### src/rtl/commit_trace_if.sv
// Bundle of commit-side inputs and aligned difftest-side outputs for commit_trace_align.
// Flow control: a lane is taken when in_valid[i]=1 and stall=0; out_valid is only ever shown on cycles with stall=0.
interface commit_trace_if #(
  parameter int NCH  = 2,
  parameter int XLEN = 64
);
  logic                stall;
  logic [NCH-1:0]      in_valid;
  logic [NCH*XLEN-1:0] in_pc;
  logic [NCH*32-1:0]   in_instr;
  logic [NCH-1:0]      in_wen;
  logic [NCH*5-1:0]    in_wdest;
  logic [NCH*XLEN-1:0] in_wdata;
  logic [NCH-1:0]      in_skip;
  logic [1:0]          in_mode;
  logic                in_trap;
  logic [2:0]          in_trap_code;

  logic [NCH-1:0]      out_valid;
  logic [NCH*XLEN-1:0] out_pc;
  logic [NCH*32-1:0]   out_instr;
  logic [NCH-1:0]      out_wen;
  logic [NCH*8-1:0]    out_wdest;
  logic [NCH*XLEN-1:0] out_wdata;
  logic [NCH-1:0]      out_skip;
  logic [1:0]          out_mode;
  logic                trap_valid;
  logic [2:0]          trap_code;
  logic [XLEN-1:0]     trap_pc;
  logic [63:0]         cycle_cnt;
  logic [63:0]         instr_cnt;
  logic [1:0]          fsm_state;

  modport master (
    output stall, in_valid, in_pc, in_instr, in_wen, in_wdest, in_wdata, in_skip,
           in_mode, in_trap, in_trap_code,
    input  out_valid, out_pc, out_instr, out_wen, out_wdest, out_wdata, out_skip,
           out_mode, trap_valid, trap_code, trap_pc, cycle_cnt, instr_cnt, fsm_state
  );

  modport slave (
    input  stall, in_valid, in_pc, in_instr, in_wen, in_wdest, in_wdata, in_skip,
           in_mode, in_trap, in_trap_code,
    output out_valid, out_pc, out_instr, out_wen, out_wdest, out_wdata, out_skip,
           out_mode, trap_valid, trap_code, trap_pc, cycle_cnt, instr_cnt, fsm_state
  );
endinterface

### src/rtl/commit_trace_align.sv
// Delays commit lanes by DELAY cycles and privilege mode by MODE_LAG cycles so difftest
// probes see pc/instr/writeback/mode aligned; counts cycles/instructions and sequences halt.
module commit_trace_align #(
  parameter int NCH      = 2,
  parameter int XLEN     = 64,
  parameter int DELAY    = 2,
  parameter int MODE_LAG = 1
) (
  input logic           clk,
  input logic           reset,
  commit_trace_if.slave bus
);
  typedef struct packed {
    logic                      trap;
    logic [2:0]                code;
    logic [NCH-1:0]            valid;
    logic [NCH-1:0][XLEN-1:0]  pc;
    logic [NCH-1:0][31:0]      instr;
    logic [NCH-1:0]            wen;
    logic [NCH-1:0][4:0]       wdest;
    logic [NCH-1:0][XLEN-1:0]  wdata;
    logic [NCH-1:0]            skip;
  } bundle_t;

  typedef enum logic [1:0] {RUN = 2'd0, TRAP = 2'd1, HALTED = 2'd2} state_t;

  state_t          state_q, state_d;
  logic            trap_hit;
  logic            shift_en;
  bundle_t         cap;
  bundle_t         st [DELAY];
  bundle_t         last;
  logic [XLEN-1:0] youngest_pc;
  logic [NCH-1:0]  vld_out;
  logic [63:0]     commit_cnt;
  logic [NCH*8-1:0] wdest_ext;
  logic [2:0]      trap_code_q;
  logic [XLEN-1:0] trap_pc_q;
  logic [63:0]     cycle_q, instr_q;

  // Once halted the chain is frozen so nothing past the halt can leak out.
  assign shift_en = !bus.stall && (state_q != HALTED);
  assign last     = st[DELAY-1];

  always_comb begin
    cap      = '0;
    cap.trap = bus.in_trap;
    cap.code = bus.in_trap ? bus.in_trap_code : 3'd0;
    for (int i = 0; i < NCH; i++) begin
      if (bus.in_valid[i]) begin
        cap.valid[i] = 1'b1;
        cap.pc[i]    = bus.in_pc[i*XLEN +: XLEN];
        cap.instr[i] = bus.in_instr[i*32 +: 32];
        cap.wen[i]   = bus.in_wen[i] && (bus.in_wdest[i*5 +: 5] != 5'd0);
        cap.wdest[i] = bus.in_wdest[i*5 +: 5];
        cap.wdata[i] = bus.in_wdata[i*XLEN +: XLEN];
        cap.skip[i]  = bus.in_skip[i];
      end
    end
  end

  always_ff @(posedge clk) begin
    if (reset) begin
      for (int k = 0; k < DELAY; k++) st[k] <= '0;
    end else if (shift_en) begin
      st[0] <= cap;
      for (int k = 1; k < DELAY; k++) st[k] <= st[k-1];
    end
  end

  generate
    if (MODE_LAG == 0) begin : g_mode_comb
      assign bus.out_mode = bus.in_mode;
    end else begin : g_mode_reg
      logic [1:0] mode_st [MODE_LAG];
      always_ff @(posedge clk) begin
        if (reset) begin
          for (int k = 0; k < MODE_LAG; k++) mode_st[k] <= 2'b11;
        end else if (shift_en) begin
          mode_st[0] <= bus.in_mode;
          for (int k = 1; k < MODE_LAG; k++) mode_st[k] <= mode_st[k-1];
        end
      end
      assign bus.out_mode = mode_st[MODE_LAG-1];
    end
  endgenerate

  always_ff @(posedge clk) begin
    if (reset) state_q <= RUN;
    else       state_q <= state_d;
  end

  always_comb begin
    state_d  = state_q;
    trap_hit = 1'b0;
    case (state_q)
      RUN: begin
        if (last.trap && !bus.stall) begin
          state_d  = TRAP;
          trap_hit = 1'b1;
        end
      end
      TRAP:    state_d = HALTED;
      HALTED:  state_d = HALTED;
      default: state_d = RUN;
    endcase
  end

  always_comb begin
    youngest_pc = '0;
    for (int i = 0; i < NCH; i++) begin
      if (last.valid[i]) youngest_pc = last.pc[i];
    end
  end

  always_ff @(posedge clk) begin
    if (reset) begin
      trap_code_q <= 3'd0;
      trap_pc_q   <= '0;
    end else if (trap_hit) begin
      trap_code_q <= last.code;
      trap_pc_q   <= youngest_pc;
    end
  end

  // Commits are shown only in RUN; bundles behind the halt instruction are dropped.
  assign vld_out = (state_q == RUN && !bus.stall) ? last.valid : '0;

  always_comb begin
    commit_cnt = '0;
    wdest_ext  = '0;
    for (int i = 0; i < NCH; i++) begin
      commit_cnt = commit_cnt + 64'(vld_out[i]);
      wdest_ext[i*8 +: 8] = {3'b000, last.wdest[i]};
    end
  end

  always_ff @(posedge clk) begin
    if (reset) begin
      cycle_q <= '0;
      instr_q <= '0;
    end else if (state_q != HALTED) begin
      cycle_q <= cycle_q + 64'd1;
      instr_q <= instr_q + commit_cnt;
    end
  end

  assign bus.out_valid  = vld_out;
  assign bus.out_pc     = last.pc;
  assign bus.out_instr  = last.instr;
  assign bus.out_wen    = last.wen;
  assign bus.out_wdest  = wdest_ext;
  assign bus.out_wdata  = last.wdata;
  assign bus.out_skip   = last.skip;
  assign bus.trap_valid = (state_q == TRAP);
  assign bus.trap_code  = trap_code_q;
  assign bus.trap_pc    = trap_pc_q;
  assign bus.cycle_cnt  = cycle_q;
  assign bus.instr_cnt  = instr_q;
  assign bus.fsm_state  = state_q;
endmodule

### src/flat_wrapper.sv
// flat-port wrapper written by rule: the top's interface ports become plain ports
module commit_trace_align_flat 
#(
  parameter int NCH      = 2,
  parameter int XLEN     = 64,
  parameter int DELAY    = 2,
  parameter int MODE_LAG = 1
)
  (clk, reset, bus_stall, bus_in_valid, bus_in_pc, bus_in_instr, bus_in_wen, bus_in_wdest, bus_in_wdata, bus_in_skip, bus_in_mode, bus_in_trap, bus_in_trap_code, bus_out_valid, bus_out_pc, bus_out_instr, bus_out_wen, bus_out_wdest, bus_out_wdata, bus_out_skip, bus_out_mode, bus_trap_valid, bus_trap_code, bus_trap_pc, bus_cycle_cnt, bus_instr_cnt, bus_fsm_state);
  commit_trace_if #(.NCH(NCH), .XLEN(XLEN)) bus_i ();
  input logic clk;
  input logic reset;
  input wire logic [$bits(bus_i.stall)-1:0] bus_stall;
  input wire logic [$bits(bus_i.in_valid)-1:0] bus_in_valid;
  input wire logic [$bits(bus_i.in_pc)-1:0] bus_in_pc;
  input wire logic [$bits(bus_i.in_instr)-1:0] bus_in_instr;
  input wire logic [$bits(bus_i.in_wen)-1:0] bus_in_wen;
  input wire logic [$bits(bus_i.in_wdest)-1:0] bus_in_wdest;
  input wire logic [$bits(bus_i.in_wdata)-1:0] bus_in_wdata;
  input wire logic [$bits(bus_i.in_skip)-1:0] bus_in_skip;
  input wire logic [$bits(bus_i.in_mode)-1:0] bus_in_mode;
  input wire logic [$bits(bus_i.in_trap)-1:0] bus_in_trap;
  input wire logic [$bits(bus_i.in_trap_code)-1:0] bus_in_trap_code;
  output wire logic [$bits(bus_i.out_valid)-1:0] bus_out_valid;
  output wire logic [$bits(bus_i.out_pc)-1:0] bus_out_pc;
  output wire logic [$bits(bus_i.out_instr)-1:0] bus_out_instr;
  output wire logic [$bits(bus_i.out_wen)-1:0] bus_out_wen;
  output wire logic [$bits(bus_i.out_wdest)-1:0] bus_out_wdest;
  output wire logic [$bits(bus_i.out_wdata)-1:0] bus_out_wdata;
  output wire logic [$bits(bus_i.out_skip)-1:0] bus_out_skip;
  output wire logic [$bits(bus_i.out_mode)-1:0] bus_out_mode;
  output wire logic [$bits(bus_i.trap_valid)-1:0] bus_trap_valid;
  output wire logic [$bits(bus_i.trap_code)-1:0] bus_trap_code;
  output wire logic [$bits(bus_i.trap_pc)-1:0] bus_trap_pc;
  output wire logic [$bits(bus_i.cycle_cnt)-1:0] bus_cycle_cnt;
  output wire logic [$bits(bus_i.instr_cnt)-1:0] bus_instr_cnt;
  output wire logic [$bits(bus_i.fsm_state)-1:0] bus_fsm_state;
  assign bus_i.stall = bus_stall;
  assign bus_i.in_valid = bus_in_valid;
  assign bus_i.in_pc = bus_in_pc;
  assign bus_i.in_instr = bus_in_instr;
  assign bus_i.in_wen = bus_in_wen;
  assign bus_i.in_wdest = bus_in_wdest;
  assign bus_i.in_wdata = bus_in_wdata;
  assign bus_i.in_skip = bus_in_skip;
  assign bus_i.in_mode = bus_in_mode;
  assign bus_i.in_trap = bus_in_trap;
  assign bus_i.in_trap_code = bus_in_trap_code;
  assign bus_out_valid = bus_i.out_valid;
  assign bus_out_pc = bus_i.out_pc;
  assign bus_out_instr = bus_i.out_instr;
  assign bus_out_wen = bus_i.out_wen;
  assign bus_out_wdest = bus_i.out_wdest;
  assign bus_out_wdata = bus_i.out_wdata;
  assign bus_out_skip = bus_i.out_skip;
  assign bus_out_mode = bus_i.out_mode;
  assign bus_trap_valid = bus_i.trap_valid;
  assign bus_trap_code = bus_i.trap_code;
  assign bus_trap_pc = bus_i.trap_pc;
  assign bus_cycle_cnt = bus_i.cycle_cnt;
  assign bus_instr_cnt = bus_i.instr_cnt;
  assign bus_fsm_state = bus_i.fsm_state;
  commit_trace_align #(.NCH(NCH), .XLEN(XLEN), .DELAY(DELAY), .MODE_LAG(MODE_LAG)) u_core (.clk(clk), .reset(reset), .bus(bus_i));
endmodule
### config.mk
export PLATFORM = asap7
export DESIGN_NAME = commit_trace_align_flat
export DESIGN_NICKNAME = d
export VERILOG_FILES = /design/src/rtl/commit_trace_if.sv /design/src/rtl/commit_trace_align.sv /design/src/flat_wrapper.sv
export SDC_FILE = /design/constraint.sdc
export NUM_CORES = 1
export LEC_CHECK = 0
export BUFFER_PORTS_ARGS = -buffer_cell BUFx4_ASAP7_75t_R
export CAP_MARGIN = 20
export CORE_MARGIN = 1.5
export CORE_UTILIZATION = 26
export CORNER = WC
export CTS_CLUSTER_DIAMETER = 10
export DETAILED_ROUTE_END_ITERATION = 6
export PLACE_DENSITY = 0.44
export REMOVE_ABC_BUFFERS = 1
export SYNTH_ARGS = -nofsm -noshare
export SYNTH_HDL_FRONTEND = slang
export SYNTH_SLANG_ARGS = --single-unit
export TNS_END_PERCENT = 20
### constraint.sdc
# times in ps, capacitances in fF
create_clock -name clk -period 1630 [get_ports clk]
set_input_delay 0 -clock clk [delete_from_list [all_inputs] [get_ports clk]]
set_output_delay 0 -clock clk [all_outputs]
set_load 2 [all_outputs]
### asap7_excerpts/config.mk
# Some lines of asap7/config.mk
# A value set with ?= is a default, which the design's own settings replace.
export DONT_USE_CELLS          = *x1p*_ASAP7* *xp*_ASAP7*
export DONT_USE_CELLS          += SDF* ICG*
export IO_PLACER_H             ?= M4
export IO_PLACER_V             ?= M5
export PLACE_DENSITY ?= 0.60
export MIN_ROUTING_LAYER       ?= M2
export MIN_CLK_ROUTING_LAYER   ?= M4
export MAX_ROUTING_LAYER       ?= M7
### asap7_excerpts/tech.lef
# Some lines of asap7/lef/asap7_tech_1x_201209.lef
LAYER M2
  TYPE ROUTING ;
  DIRECTION HORIZONTAL ;
  WIDTH 0.018 ;
  PITCH 0.045 0.036 ;
END M2
LAYER M3
  TYPE ROUTING ;
  DIRECTION VERTICAL ;
  PITCH 0.036 ;
  WIDTH 0.018 ;
END M3
LAYER M4
  TYPE ROUTING ;
  DIRECTION HORIZONTAL ;
  PITCH 0.048 ;
  WIDTH 0.024 ;
END M4
LAYER M5
  TYPE ROUTING ;
  DIRECTION VERTICAL ;
  PITCH 0.048 ;
  WIDTH 0.024 ;
END M5
LAYER M6
  TYPE ROUTING ;
  DIRECTION HORIZONTAL ;
  PITCH 0.064 ;
  WIDTH 0.032 ;
END M6
LAYER M7
  TYPE ROUTING ;
  DIRECTION VERTICAL ;
  PITCH 0.064 ;
  WIDTH 0.032 ;
  TYPE ROUTING ;
  DIRECTION VERTICAL ;
END M7
# Some lines of asap7/lef/asap7sc7p5t_28_R_1x_220121a.lef
SITE asap7sc7p5t
  CLASS CORE ;
  SIZE 0.054 BY 0.270 ;
END asap7sc7p5t
### asap7_excerpts/setRC.tcl
# Some lines of asap7/setRC.tcl
# kohm/um and fF/um, for estimates until the routed wires are extracted.
set_layer_rc -layer M2 -resistance 4.62311E-02 -capacitance 1.84542E-01
set_layer_rc -layer M3 -resistance 3.63251E-02 -capacitance 1.53955E-01
set_layer_rc -layer M4 -resistance 2.03083E-02 -capacitance 1.89434E-01
set_layer_rc -layer M5 -resistance 1.93005E-02 -capacitance 1.71593E-01
set_layer_rc -layer M6 -resistance 1.18619E-02 -capacitance 1.76146E-01
set_layer_rc -layer M7 -resistance 1.25311E-02 -capacitance 1.47030E-01
set_wire_rc -signal -resistance 3.23151E-02 -capacitance 1.73323E-01
set_wire_rc -clock -resistance 5.13971E-02 -capacitance 1.44549E-01
### asap7_excerpts/cells.lib
/* An excerpt, not the whole library; the values are those that the flow read. It holds, for a
   selection of cell families, the type with the most instances after synthesis of the first run.
   Some cells of the worst setup path after layout of the first run are included. Delay tables are
   given for some arcs of that path. The other tables are samples, cut to their first index points.
   Units and nominal conditions, the same in each file, are given once. Everything else is left out.
   */
/* asap7/lib/NLDM/asap7sc7p5t_AO_RVT_SS_nldm_211120.lib.gz */
library (asap7sc7p5t_AO_RVT_SS_nldm_211120) {
  delay_model : table_lookup;
  capacitive_load_unit (1,ff);
  leakage_power_unit : "1pW";
  time_unit : "1ps";
  voltage_unit : "1V";
  input_threshold_pct_fall : 50;
  input_threshold_pct_rise : 50;
  nom_temperature : 100;
  nom_voltage : 0.63;
  output_threshold_pct_fall : 50;
  output_threshold_pct_rise : 50;
  slew_lower_threshold_pct_fall : 10;
  slew_lower_threshold_pct_rise : 10;
  slew_upper_threshold_pct_fall : 90;
  slew_upper_threshold_pct_rise : 90;
  operating_conditions (PVT_0P63V_100C) {
    process : 1;
    temperature : 100;
    voltage : 0.63;
  }
  cell (AO22x1_ASAP7_75t_R) {
    area : 0.13122;
    leakage_power () {
      value : 1510.12;
    }
    pin (Y) {
      direction : output;
      function : "(A1 * A2) + (B1 * B2)";
    }
    pin (A1) {
      direction : input;
      capacitance : 0.347415;
    }
    pin (A2) {
      direction : input;
      capacitance : 0.380679;
    }
    pin (B1) {
      direction : input;
      capacitance : 0.36981;
    }
    pin (B2) {
      direction : input;
      capacitance : 0.395381;
    }
  }
}
/* asap7/lib/NLDM/asap7sc7p5t_INVBUF_RVT_SS_nldm_220122.lib.gz */
library (asap7sc7p5t_INVBUF_RVT_SS_nldm_211120) {
  lu_table_template (delay_template_7x7_x1) {
    variable_1 : input_net_transition;
    variable_2 : total_output_net_capacitance;
  }
  cell (BUFx2_ASAP7_75t_R) {
    area : 0.0729;
    leakage_power () {
      value : 1885.9;
    }
    pin (Y) {
      direction : output;
      function : "A";
    }
    pin (A) {
      direction : input;
      capacitance : 0.5065;
    }
  }
  cell (BUFx3_ASAP7_75t_R) {
    area : 0.08748;
    pin (Y) {
      direction : output;
      function : "A";
      timing () {
        related_pin : "A";
        timing_sense : positive_unate;
        timing_type : combinational;
        cell_rise (delay_template_7x7_x1) {
          index_1 ("5, 10, 20, 40, 80, 160, 320");
          index_2 ("1.44, 2.88, 5.76, 11.52, 23.04, 46.08, 92.16");
          values ( \
            "21.6123, 25.3873, 32.0785, 44.7256, 69.5331, 118.873, 217.384", \
            "23.3848, 27.1437, 33.8478, 46.5008, 71.3093, 120.657, 219.173", \
            "27.1431, 30.8771, 37.5719, 50.2205, 75.0318, 124.384, 222.905", \
            "33.8486, 37.6256, 44.2903, 56.9299, 81.7746, 131.14, 229.669", \
            "43.5504, 47.4832, 54.324, 67.0602, 91.8163, 141.166, 239.709", \
            "57.0291, 61.3566, 68.4197, 81.1013, 105.991, 155.123, 253.688", \
            "75.1665, 80.082, 87.7301, 100.672, 125.284, 174.562, 273.628" \
          );
        }
      }
    }
    pin (A) {
      direction : input;
      capacitance : 0.587707;
    }
  }
  cell (INVx1_ASAP7_75t_R) {
    area : 0.04374;
    leakage_power () {
      value : 707.158;
    }
    pin (Y) {
      direction : output;
      function : "!A";
      timing () {
        related_pin : "A";
        timing_sense : negative_unate;
        timing_type : combinational;
        cell_rise (delay_template_7x7_x1) {
          index_1 ("5, 10, 20, 40, 80, 160, 320");
          index_2 ("0.72, 1.44, 2.88, 5.76, 11.52, 23.04, 46.08");
          values ( \
            "9.93603, 14.6233, 23.8787, 42.3144, 79.1168, 152.711, 299.817", \
            "11.7055, 16.4251, 25.6911, 44.1006, 80.8881, 154.471, 301.598", \
            "15.21, 20.0288, 29.3156, 47.7034, 84.4857, 158.116, 305.027", \
            "20.1677, 26.8262, 36.9058, 55.3468, 92.0173, 165.379, 312.396", \
            "26.7299, 36.0015, 49.924, 70.5385, 107.323, 180.453, 327.172", \
            "35.0102, 47.861, 67.3146, 96.2208, 137.845, 211.234, 357.597", \
            "45.5214, 63.2034, 89.6068, 130.32, 188.379, 272.288, 419.513" \
          );
        }
      }
    }
    pin (A) {
      direction : input;
      capacitance : 0.578766;
    }
  }
}
/* asap7/lib/NLDM/asap7sc7p5t_OA_RVT_SS_nldm_211120.lib.gz */
library (asap7sc7p5t_OA_RVT_SS_nldm_211120) {
  lu_table_template (delay_template_7x7_x1) {
    variable_1 : input_net_transition;
    variable_2 : total_output_net_capacitance;
  }
  cell (OA21x2_ASAP7_75t_R) {
    area : 0.10206;
    pin (Y) {
      direction : output;
      function : "(A1 * B) + (A2 * B)";
      timing () {
        related_pin : "A2";
        timing_sense : positive_unate;
        timing_type : combinational;
        cell_rise (delay_template_7x7_x1) {
          index_1 ("5, 10, 20, 40, 80, 160, 320");
          index_2 ("1.44, 2.88, 5.76, 11.52, 23.04, 46.08, 92.16");
          values ( \
            "29.5848, 35.3592, 45.4641, 64.3641, 101.466, 175.329, 322.85", \
            "31.1378, 36.9426, 47.0642, 66.0335, 103.02, 176.994, 324.393", \
            "34.4244, 40.1702, 50.2731, 69.1992, 106.305, 180.182, 327.698", \
            "40.7443, 46.4653, 56.5357, 75.4078, 112.544, 186.43, 333.962", \
            "50.5105, 56.3339, 66.6191, 85.5884, 122.577, 196.467, 344.012", \
            "64.0367, 69.9439, 80.5234, 99.415, 136.62, 210.302, 357.714", \
            "82.2653, 89.0499, 99.8085, 118.842, 156.047, 230.186, 377.94" \
          );
        }
      }
    }
    pin (A1) {
      direction : input;
      capacitance : 0.513005;
    }
    pin (A2) {
      direction : input;
      capacitance : 0.542924;
    }
    pin (B) {
      direction : input;
      capacitance : 0.531608;
    }
  }
}
/* asap7/lib/NLDM/asap7sc7p5t_SEQ_RVT_SS_nldm_220123.lib */
library (asap7sc7p5t_SEQ_RVT_SS_nldm_220123) {
  power_lut_template (passive_power_template_7x1) {
    variable_1 : input_transition_time;
  }
  cell (DFFHQNx1_ASAP7_75t_R) {
    area : 0.2916;
    leakage_power () {
      value : 3148.24;
    }
    pin (QN) {
      direction : output;
      function : "IQN";
    }
    pin (CLK) {
      direction : input;
      capacitance : 0.446638;
      internal_power () {
        when : "(!D * !QN)";
        fall_power (passive_power_template_7x1) {
          index_1 ("5, 10, 20");
          values ( \
            "0.451302, 0.449199, 0.445102" \
          );
        }
      }
    }
    pin (D) {
      direction : input;
      capacitance : 0.524726;
    }
    ff (IQN,IQNN) {
      clocked_on : "CLK";
      next_state : "!D";
    }
  }
}
* Cells and area after synthesis of the first run, for the excerpt's cell types
** Cells by type
- BUFx2 :: number 936, total area 68.234 um^2
- DFFHQNx1 :: number 879, total area 256.316 um^2
- INVx1 :: number 878, total area 38.404 um^2
- AO22x1 :: number 338, total area 44.352 um^2
- OA21x2 :: number 9, total area 0.919 um^2
- BUFx3 :: number 7, total area 0.612 um^2
- types not in the excerpt (29) :: number 1021, total area 116.057 um^2
- total :: number 4068, total area 524.895 um^2

* Slew, load and delay along the final worst setup path of the first run
Extracted parasitics: loads include the wires, and delays are computed at the effective capacitance, not at the whole load.
** Launch
- Kind :: flip-flop to flip-flop
- Launch clock arrival :: 132.1 ps
** Arcs
- DFFHQNx1 :: arc CLK->QN, edges rise->fall, wire delay to the input 0.0 ps, slew at the input 21.9 ps, fanout 4, load 2.62 fF, cell delay 93.9 ps, arrival at the output 226.0 ps
- INVx1 :: arc A->Y, edges fall->rise, wire delay to the input 0.1 ps, slew at the input 52.8 ps, fanout 4, load 2.65 fF, cell delay 39.1 ps, arrival at the output 265.1 ps
- AND2x2 :: arc A->Y, edges rise->rise, wire delay to the input 0.2 ps, slew at the input 50.4 ps, fanout 7, load 5.77 fF, cell delay 54.7 ps, arrival at the output 320.1 ps
- OA21x2 :: arc A2->Y, edges rise->rise, wire delay to the input 0.4 ps, slew at the input 50.4 ps, fanout 32, load 23.52 fF, cell delay 108.8 ps, arrival at the output 429.3 ps
- BUFx6f :: arc A->Y, edges rise->rise, wire delay to the input 3.6 ps, slew at the input 191.1 ps, fanout 100, load 60.25 fF, cell delay 97.0 ps, arrival at the output 529.9 ps
- BUFx3 :: arc A->Y, edges rise->rise, wire delay to the input 60.7 ps, slew at the input 245.5 ps, fanout 84, load 47.83 fF, cell delay 159.6 ps, arrival at the output 750.2 ps
- AO32x1 :: arc B1->Y, edges rise->rise, wire delay to the input 21.7 ps, slew at the input 262.2 ps, fanout 1, load 0.59 fF, cell delay 80.4 ps, arrival at the output 852.3 ps
- BUFx2 :: arc A->Y, edges rise->rise, wire delay to the input 0.0 ps, slew at the input 28.5 ps, fanout 1, load 0.71 fF, cell delay 30.1 ps, arrival at the output 882.4 ps
- BUFx2 :: arc A->Y, edges rise->rise, wire delay to the input 0.1 ps, slew at the input 11.9 ps, fanout 1, load 0.72 fF, cell delay 24.3 ps, arrival at the output 906.8 ps
** End of the path
- Arrival time :: 906.9 ps
- Data required time :: 1740.2 ps
- Slack :: 833.3 ps

==> results of run 1 <==
[cell families (layout without fill, tap and decap cells)]
| kind of cell | Yosys count | in the layout | share of synthesized area (%) |
|---|---|---|---|
| compound gates | 894 | 894 | 21.6 |
| xor+xnor | 50 | 50 | 1.58 |
| fa+ha+maj | 1 | 1 | 0.0250 |
| buf+inv | 1825 | 3319 | 20.6 |
| flops | 879 | 879 | 48.8 |
| other cells | 1 | 6 | 0.00833 |
| simple gates | 418 | 418 | 7.39 |
[worst max-delay path, stage by stage, from the launching register on]
cell and delay (ps):
DFFHQNx1 94, INVx1 39, AND2x2 55, OA21x2 109, BUFx6f 97, BUFx3 160, AO32x1 80, BUFx2 30
BUFx2 24
[stage by stage]
step,util (%),cell area (µm²),hold slack [ps]
after global placement,28.1,561,53.4
after floorplan,-,456,-8.68
after detailed placement,28.1,561,53.9
final,35.1,701,5.85
after CTS,33.3,665,-99.9
after global routing,35.1,701,-0.662
[state kept, by name, indices dropped and copies added (netlist names)]
signal	flops
u_core.bus.trap_pc	64
u_core.bus.trap_code	3
u_core.bus.cycle_cnt	64
u_core.g_mode_reg.mode_st	2
u_core.bus.fsm_state	2
u_core.st	680
u_core.bus.instr_cnt	64
[synth_stat cells, drive strengths merged]
cell type,count
OR2,26
OAI22,5
AOI221,1
AO32,335
AOI21,11
AND3,47
OAI21,36
AND2,51
NOR3,2
AO221,1
OA211,77
OA22,2
OR5,32
OR3,149
DFFHQN,879
XNOR2,50
AO22,338
OA21,9
BUF,947
AOI211,70
NAND2,27
OR4,70
NOR2,12
AO21,8
AND4,2
AO211,1
INV,878
TIELO,1
MAJ,1
[final cells by class]
type                       count  area (µm²)
clock buffer                  89        31.0
tie                            6       0.262
fill                        9307        1300
multi-input combinational   1363         161
sequential                   879         256
clock inverter                24        6.52
tap                          413        12.0
timing repair buffer        2328         196
inverter                     878        38.5
[power by group]
part | switching, W | internal [W] | leakage [nW]
logic | 0.0000496 | 0.0000665 | 7200
registers | 0.00000491 | 0.000523 | 2260
clock network | 0.000212 | 0.000346 | 757
total | 0.000267 | 0.000935 | 10200
[path summary, 6_finish.rpt]
kind	start	to	slack [ps]	cells past startpoint
max	u_core.bus.fsm_state[1]$_SDFFE_PP0P_	u_core.st[0][52]$_SDFFCE_PN0P_	833	8
min	bus_stall	u_core.bus.instr_cnt[5]$_SDFFE_PP0P_	6	5
max reg2reg	u_core.bus.fsm_state[1]$_SDFFE_PP0P_	u_core.st[0][52]$_SDFFCE_PN0P_	833	8
min reg2reg	u_core.st[0][336]$_SDFFCE_PN0P_	u_core.st[0][676]$_SDFFCE_PN0P_	76	1
[cells in the final DEF (no fill, tap or decap), types with 12 or more instances in the layout]
cell type and count:
OR4x1 70, INVx1 876, BUFx4 877, OA211x2 77, AO22x1 338, AND2x2 50
XNOR2x1 20, OR5x1 32, AND3x1 45, BUFx2 1435, OR2x2 26, AO32x1 335
NAND2x1 27, XNOR2x2 30, BUFx24 59, OR3x1 149, AOI211x1 70, NOR2x1 12
DFFHQNx1 877, OAI21x1 36
[metal layers]
layer | wire [µm] | vias to the layer above
M7 | 0 | -
M6 | 3 | 0
M5 | 654 | 4
M4 | 2080 | 497
M3 | 7210 | 2385
M2 | 6640 | 22099
M1 | - | 15793
==> impl_metrics.json, run 1 <==
{
  "status": "finished, final reports clean",
  "drc": 0,
  "hold_viol": 0,
  "p_leak_nw": 10200,
  "slew_violations": 0,
  "vdd_drop_max_uv": 1040,
  "tns_ps": 0,
  "fin_cells": 5980,
  "ant_nets": 0,
  "clk_root_buffer_cell": "BUFx16f",
  "vias": 40778,
  "finalCriticalPeriod_ps": 797,
  "grtUsagem4_pct": 5.00,
  "dieWidth_um": 47.9,
  "dieArea_mm2": 0.00230,
  "grt_pass1_wl_um": 22800,
  "dp_cells": 4452,
  "pre_cts_ws_ps": 916,
  "syn2layout_area_growth_pct": 33.6,
  "slew_headroom_pct": 6.22,
  "ioPinCount": 887,
  "die_y_um": 47.9,
  "postCtsHoldBufs": 915,
  "antenna_cells": 0,
  "yosysUniqueCellTypes": 35,
  "cts_tree": "done",
  "grt_overflow_total": 0,
  "syn_inst": 4068,
  "synth_area_leaders": "DFFHQNx1 49%, BUFx2 13%, AO22x1 8.4%",
  "synth_top_area_share_pct": 48.8,
  "use_m2_pct": 18.3,
  "endpoint_kind": "flip-flop",
  "grt_usage_pct": 8.13,
  "clock-sinks": 879,
  "start_util_pct": 26.3,
  "critical_path_arrival_ps": 907,
  "max_clock_freq_ghz": 1.26,
  "place_hpwl_um": 11600,
  "final_layout_size_suffix_gt1_share_pct": 47.5,
  "cap_violations": 0,
  "worst_slack_ps": 833,
  "ctsResizeCount": 0,
  "grt_max_degree": 135,
  "power_w": 0.00121,
  "rows": 165,
  "viasPerCell": 6.82,
  "finalSetupViolations": 0,
  "cp_max_fo": 100,
  "finalCritPeriodShare_pct": 48.9,
  "synth_seq_area_share_pct": 48.8,
  "rsz0062_at_grt": "no",
  "syn_area_um2": 525,
  "min_path_type": "input port to flip-flop",
  "ys_warn_count": 1,
  "crit_type": "flip-flop to flip-flop",
  "htree_levels": 2,
  "place.gp.congestion": 0.567,
  "cts_made_buffers": 61,
  "yosys.area.top_type": "DFFHQNx1",
  "drt_first_pass_iters": 4,
  "clock_latency_ps": 139,
  "io_buffers": 880,
  "cp_data_required_time_ps": 1740,
  "routed_wl_um": 16600,
  "busiest_layer": "M2",
  "clockBufferDepth": 3,
  "clkTransAtPathRegs_ps": 22,
  "skew_ps": 18.2,
  "ys_ff_latch": 879,
  "coreArea_mm2": 0.00200,
  "avgSynthCellArea_um2": 0.129,
  "worst_pin_slew_ps": 300,
  "cp-start-kind": "flip-flop",
  "use_m3_pct": 14.5,
  "grt_pass1_vias": 34949,
  "nets": 5862,
  "p_per_area_mw_per_mm2": 1730,
  "cts_setup_buffers": 0,
  "wire_per_inst_um": 2.77,
  "drt_iter0_markers": 794
}
No activity file was read; power rests on OpenSTA's default activity.
==> run 2, diff against run 1 <==
ABC_AREA = 1   (was default)
clock period = 740 ps   (was 1630 ps; I/O delays follow)
==> impl_metrics.json, run 2 <==
{
  "status": "finished with violations",
  "violations": "max-slew violations",
  "place_hpwl_um": 12700,
  "cp-start-kind": "flip-flop",
  "largest_register_ffs": 680,
  "final_common_cell": "BUFx2",
  "syn2layout_area_growth_pct": 32.3,
  "crit_start": "u_core.bus.fsm_state[0]$_SDFFE_PP0P_",
  "die_y_um": 49.1,
  "endpoint_kind": "flip-flop",
  "grt_overflow_total": 0,
  "synth_comb_area_leader": "compound AO/OA/AOI/OAI gates",
  "synth_ff_type": "DFFHQNx1",
  "rows": 170,
  "ctsResizeCount": 0,
  "clk_root_buffer_cell": "BUFx16f",
  "synth_xor_area_share_pct": 0.668,
  "final_layout_size_suffix_gt1_share_pct": 45.6,
  "synth_most_common_cell": "BUFx2",
  "syn_inst": 4406,
  "grt_usage_pct": 8.35,
  "cap_violations": 0,
  "grt_pass1_vias": 37077,
  "cp.depth": 8,
  "skew_ps": 15.1,
  "synth-simple-area-share_pct": 10.5,
  "ioPinCount": 887,
  "vias": 43021,
  "p_per_area_mw_per_mm2": 3730,
  "synth_seq_area_share_pct": 46.4,
  "start_util_pct": 26.1,
  "power_w": 0.00273,
  "critPathTopFamily": "buffers and inverters",
  "cts_made_buffers": 68,
  "dp_cells": 4778,
  "crit_type": "flip-flop to flip-flop",
  "critPathMaxStageDelay_ps": 131,
  "slew_headroom_pct": -0.700,
  "dr_wl_m4_um": 2070,
  "clockBufferDepth": 3,
  "yosys.area.top_type": "DFFHQNx1",
  "critical_path_arrival_ps": 732,
  "vdd_drop_max_uv": 2210,
  "dieWidth_um": 49.1,
  "postCtsHoldBufs": 982,
  "async_flop_share_pct": 0,
  "rsz0062_at_grt": "no",
  "antenna_cells": 0,
  "ys_warn_count": 1,
  "finalCritPeriodShare_pct": 83.9,
  "critical_path.cell_chain": "INVx5, NOR2x2, INVx1, AND3x2, BUFx6f, AO32x1, BUFx2, BUFx2",
  "wire_per_inst_um": 2.81,
  "timing.critical_path.to": "u_core.st[0][155]$_SDFFCE_PN0P_",
  "cp_data_required_time_ps": 851,
  "finalSetupViolations": 0,
  "syn_area_um2": 552,
  "rr_startpoint": "u_core.bus.fsm_state[0]$_SDFFE_PP0P_",
  "ant_nets": 0,
  "r2r_cells": 8,
  "worst_pin_slew_ps": 322,
  "tns_ps": 0,
  "regMostFlops": "u_core.st",
  "r2r_slack_ps": 119,
  "yosysUniqueCellTypes": 38,
  "finalCriticalPeriod_ps": 621,
  "grt_max_degree": 118,
  "synth_common_cells": "988 x BUFx2, 951 x INVx1, 879 x DFFHQNx1",
  "avgSynthCellArea_um2": 0.125,
  "clock_latency_ps": 136,
  "viasPerCell": 6.85,
  "seq_power_share_pct": 42.6,
  "grt_pass1_wl_um": 24400,
  "synth_area_leaders": "DFFHQNx1 46%, BUFx2 13%, AO22x1 8.1%",
  "layout_common_cells": "1407 x BUFx2, 947 x INVx1, 879 x DFFHQNx1, 878 x BUFx4, 341 x AO22x1",
  "nets": 6146,
  "min_path_type": "input port to flip-flop",
  "cts_tree": "done",
  "clkTransAtPathRegs_ps": 21,
  "synth_adder_area_share_pct": 0,
  "slew_violations": 10,
  "hold_viol": 0,
  "clock-sinks": 879,
  "htree_levels": 3,
  "p_sw_share_pct": 23.1,
  "place.gp.congestion": 0.570,
  "cts_setup_buffers": 0,
  "max_clock_freq_ghz": 1.61,
  "fin_cells": 6280,
  "drc": 0,
  "wl_m2_um": 7040,
  "cp_max_fo": 114,
  "clockPowerShare_pct": 47.7,
  "wl_m3_um": 7870,
  "p_sw_w": 0.000629,
  "ys_ff_latch": 879,
  "drt_iter0_markers": 815,
  "io_buffers": 880,
  "rr_endpoint": "u_core.st[0][155]$_SDFFCE_PN0P_",
  "coreArea_mm2": 0.00211,
  "fillers": 9766,
  "synth_compound_area_share_pct": 21.6,
  "p_leak_nw": 10500,
  "drt_first_pass_iters": 4,
  "p_comb_share_pct": 9.7,
  "path_buf_inv": 5,
  "p_int_w": 0.00209,
  "hold_ws_ps": 8.86,
  "cp_slowest_cell": "DFFHQNx1",
  "routed_wl_um": 17700,
  "path_common_cell": "BUFx2",
  "dieArea_mm2": 0.00241,
  "synth_top_area_share_pct": 46.4
}
run 2: cell count changes after synthesis, moves of 28 or more:
cell | before | now
NAND3x1 | 0 | 52
AOI21x1 | 11 | 50
XNOR2x2 | 30 | 0
NOR2x1 | 12 | 199
AO221x1 | 1 | 64
NAND2x1 | 27 | 69
AOI211x1 | 70 | 3
AND3x1 | 45 | 111
OA21x2 | 9 | 48
OR5x1 | 32 | 4
OR4x1 | 70 | 9
OR3x1 | 149 | 6
INVx1 | 878 | 951
BUFx2 | 936 | 988
run 2: worst min-delay path, delay by kind of cell:
kind                   cells  cell delay [ps]
AO/OA/AOI/OAI              1               63
buffers and inverters      2               93
run 2: area by class of cell:
cell class	instances	area [µm²]	area share, %
Sequential cell	879	256	35.1
Clock inverter	36	10.6	1.46
Inverter	955	42.0	5.76
Tap cell	426	12.4	1.70
Clock buffer	87	31.5	4.31
Multi-Input combinational cell	1578	181	24.8
Tie cell	6	0.262	0.0359
Timing Repair Buffer	2313	196	26.9
run 2: worst min path at each step:
| stage | start | endpoint | slack [ps] | cells after the start |
|---|---|---|---|---|
| floorplan | reset | u_core.bus.cycle_cnt[39]$_SDFFE_PP0P_ | -9 | 1 |
| global placement | bus_in_mode[0] | u_core.g_mode_reg.mode_st[0][0]$_SDFFCE_PN1P_ | 49 | 3 |
| detailed placement | bus_in_mode[0] | u_core.g_mode_reg.mode_st[0][0]$_SDFFCE_PN1P_ | 50 | 3 |
| CTS | bus_in_pc[18] | u_core.st[0][224]$_SDFFCE_PN0P_ | -99 | 2 |
| global route | bus_in_mode[1] | u_core.g_mode_reg.mode_st[0][1]$_SDFFCE_PN1P_ | 0.07 | 7 |
| finish | bus_in_valid[1] | u_core.st[0][111]$_SDFFCE_PN0P_ | 9 | 3 |
run 2: through the flow:
| step | area [µm²] | util, % | setup WS [ps] |
|---|---|---|---|
| floorplan | 479 | - | -2004 |
| global placement | 588 | 27.8 | 138 |
| detailed placement | 588 | 27.8 | 134 |
| CTS | 701 | 33.2 | 131 |
| global route | 730 | 34.5 | 98.8 |
| finish | 730 | 34.5 | 119 |
run 2: cell families after synthesis:
group,Yosys count
compound gates,978
simple gates,577
other cells,1
buf+inv,1948
flops,879
xor+xnor,23
run 2: power by group through the flow:
stage               registers [W]  clock network [W]  logic [W]
floorplan                 0.00120                  0  0.0000891
global placement          0.00120                  0   0.000172
detailed placement        0.00120                  0   0.000172
CTS                       0.00116            0.00132   0.000238
global route              0.00116            0.00135   0.000279
finish                    0.00116            0.00130   0.000265
run 2: layer usage:
metal  vias up  global-route usage, %  part of all wire [%]
M1       16562                      -                     -
M2       23469                   18.4                    40
M3        2443                   15.4                    45
M4         537                   4.77                    12
M5          10                   2.61                   3.9
M6           0                 0.0101                     0
M7           -                      0                     0
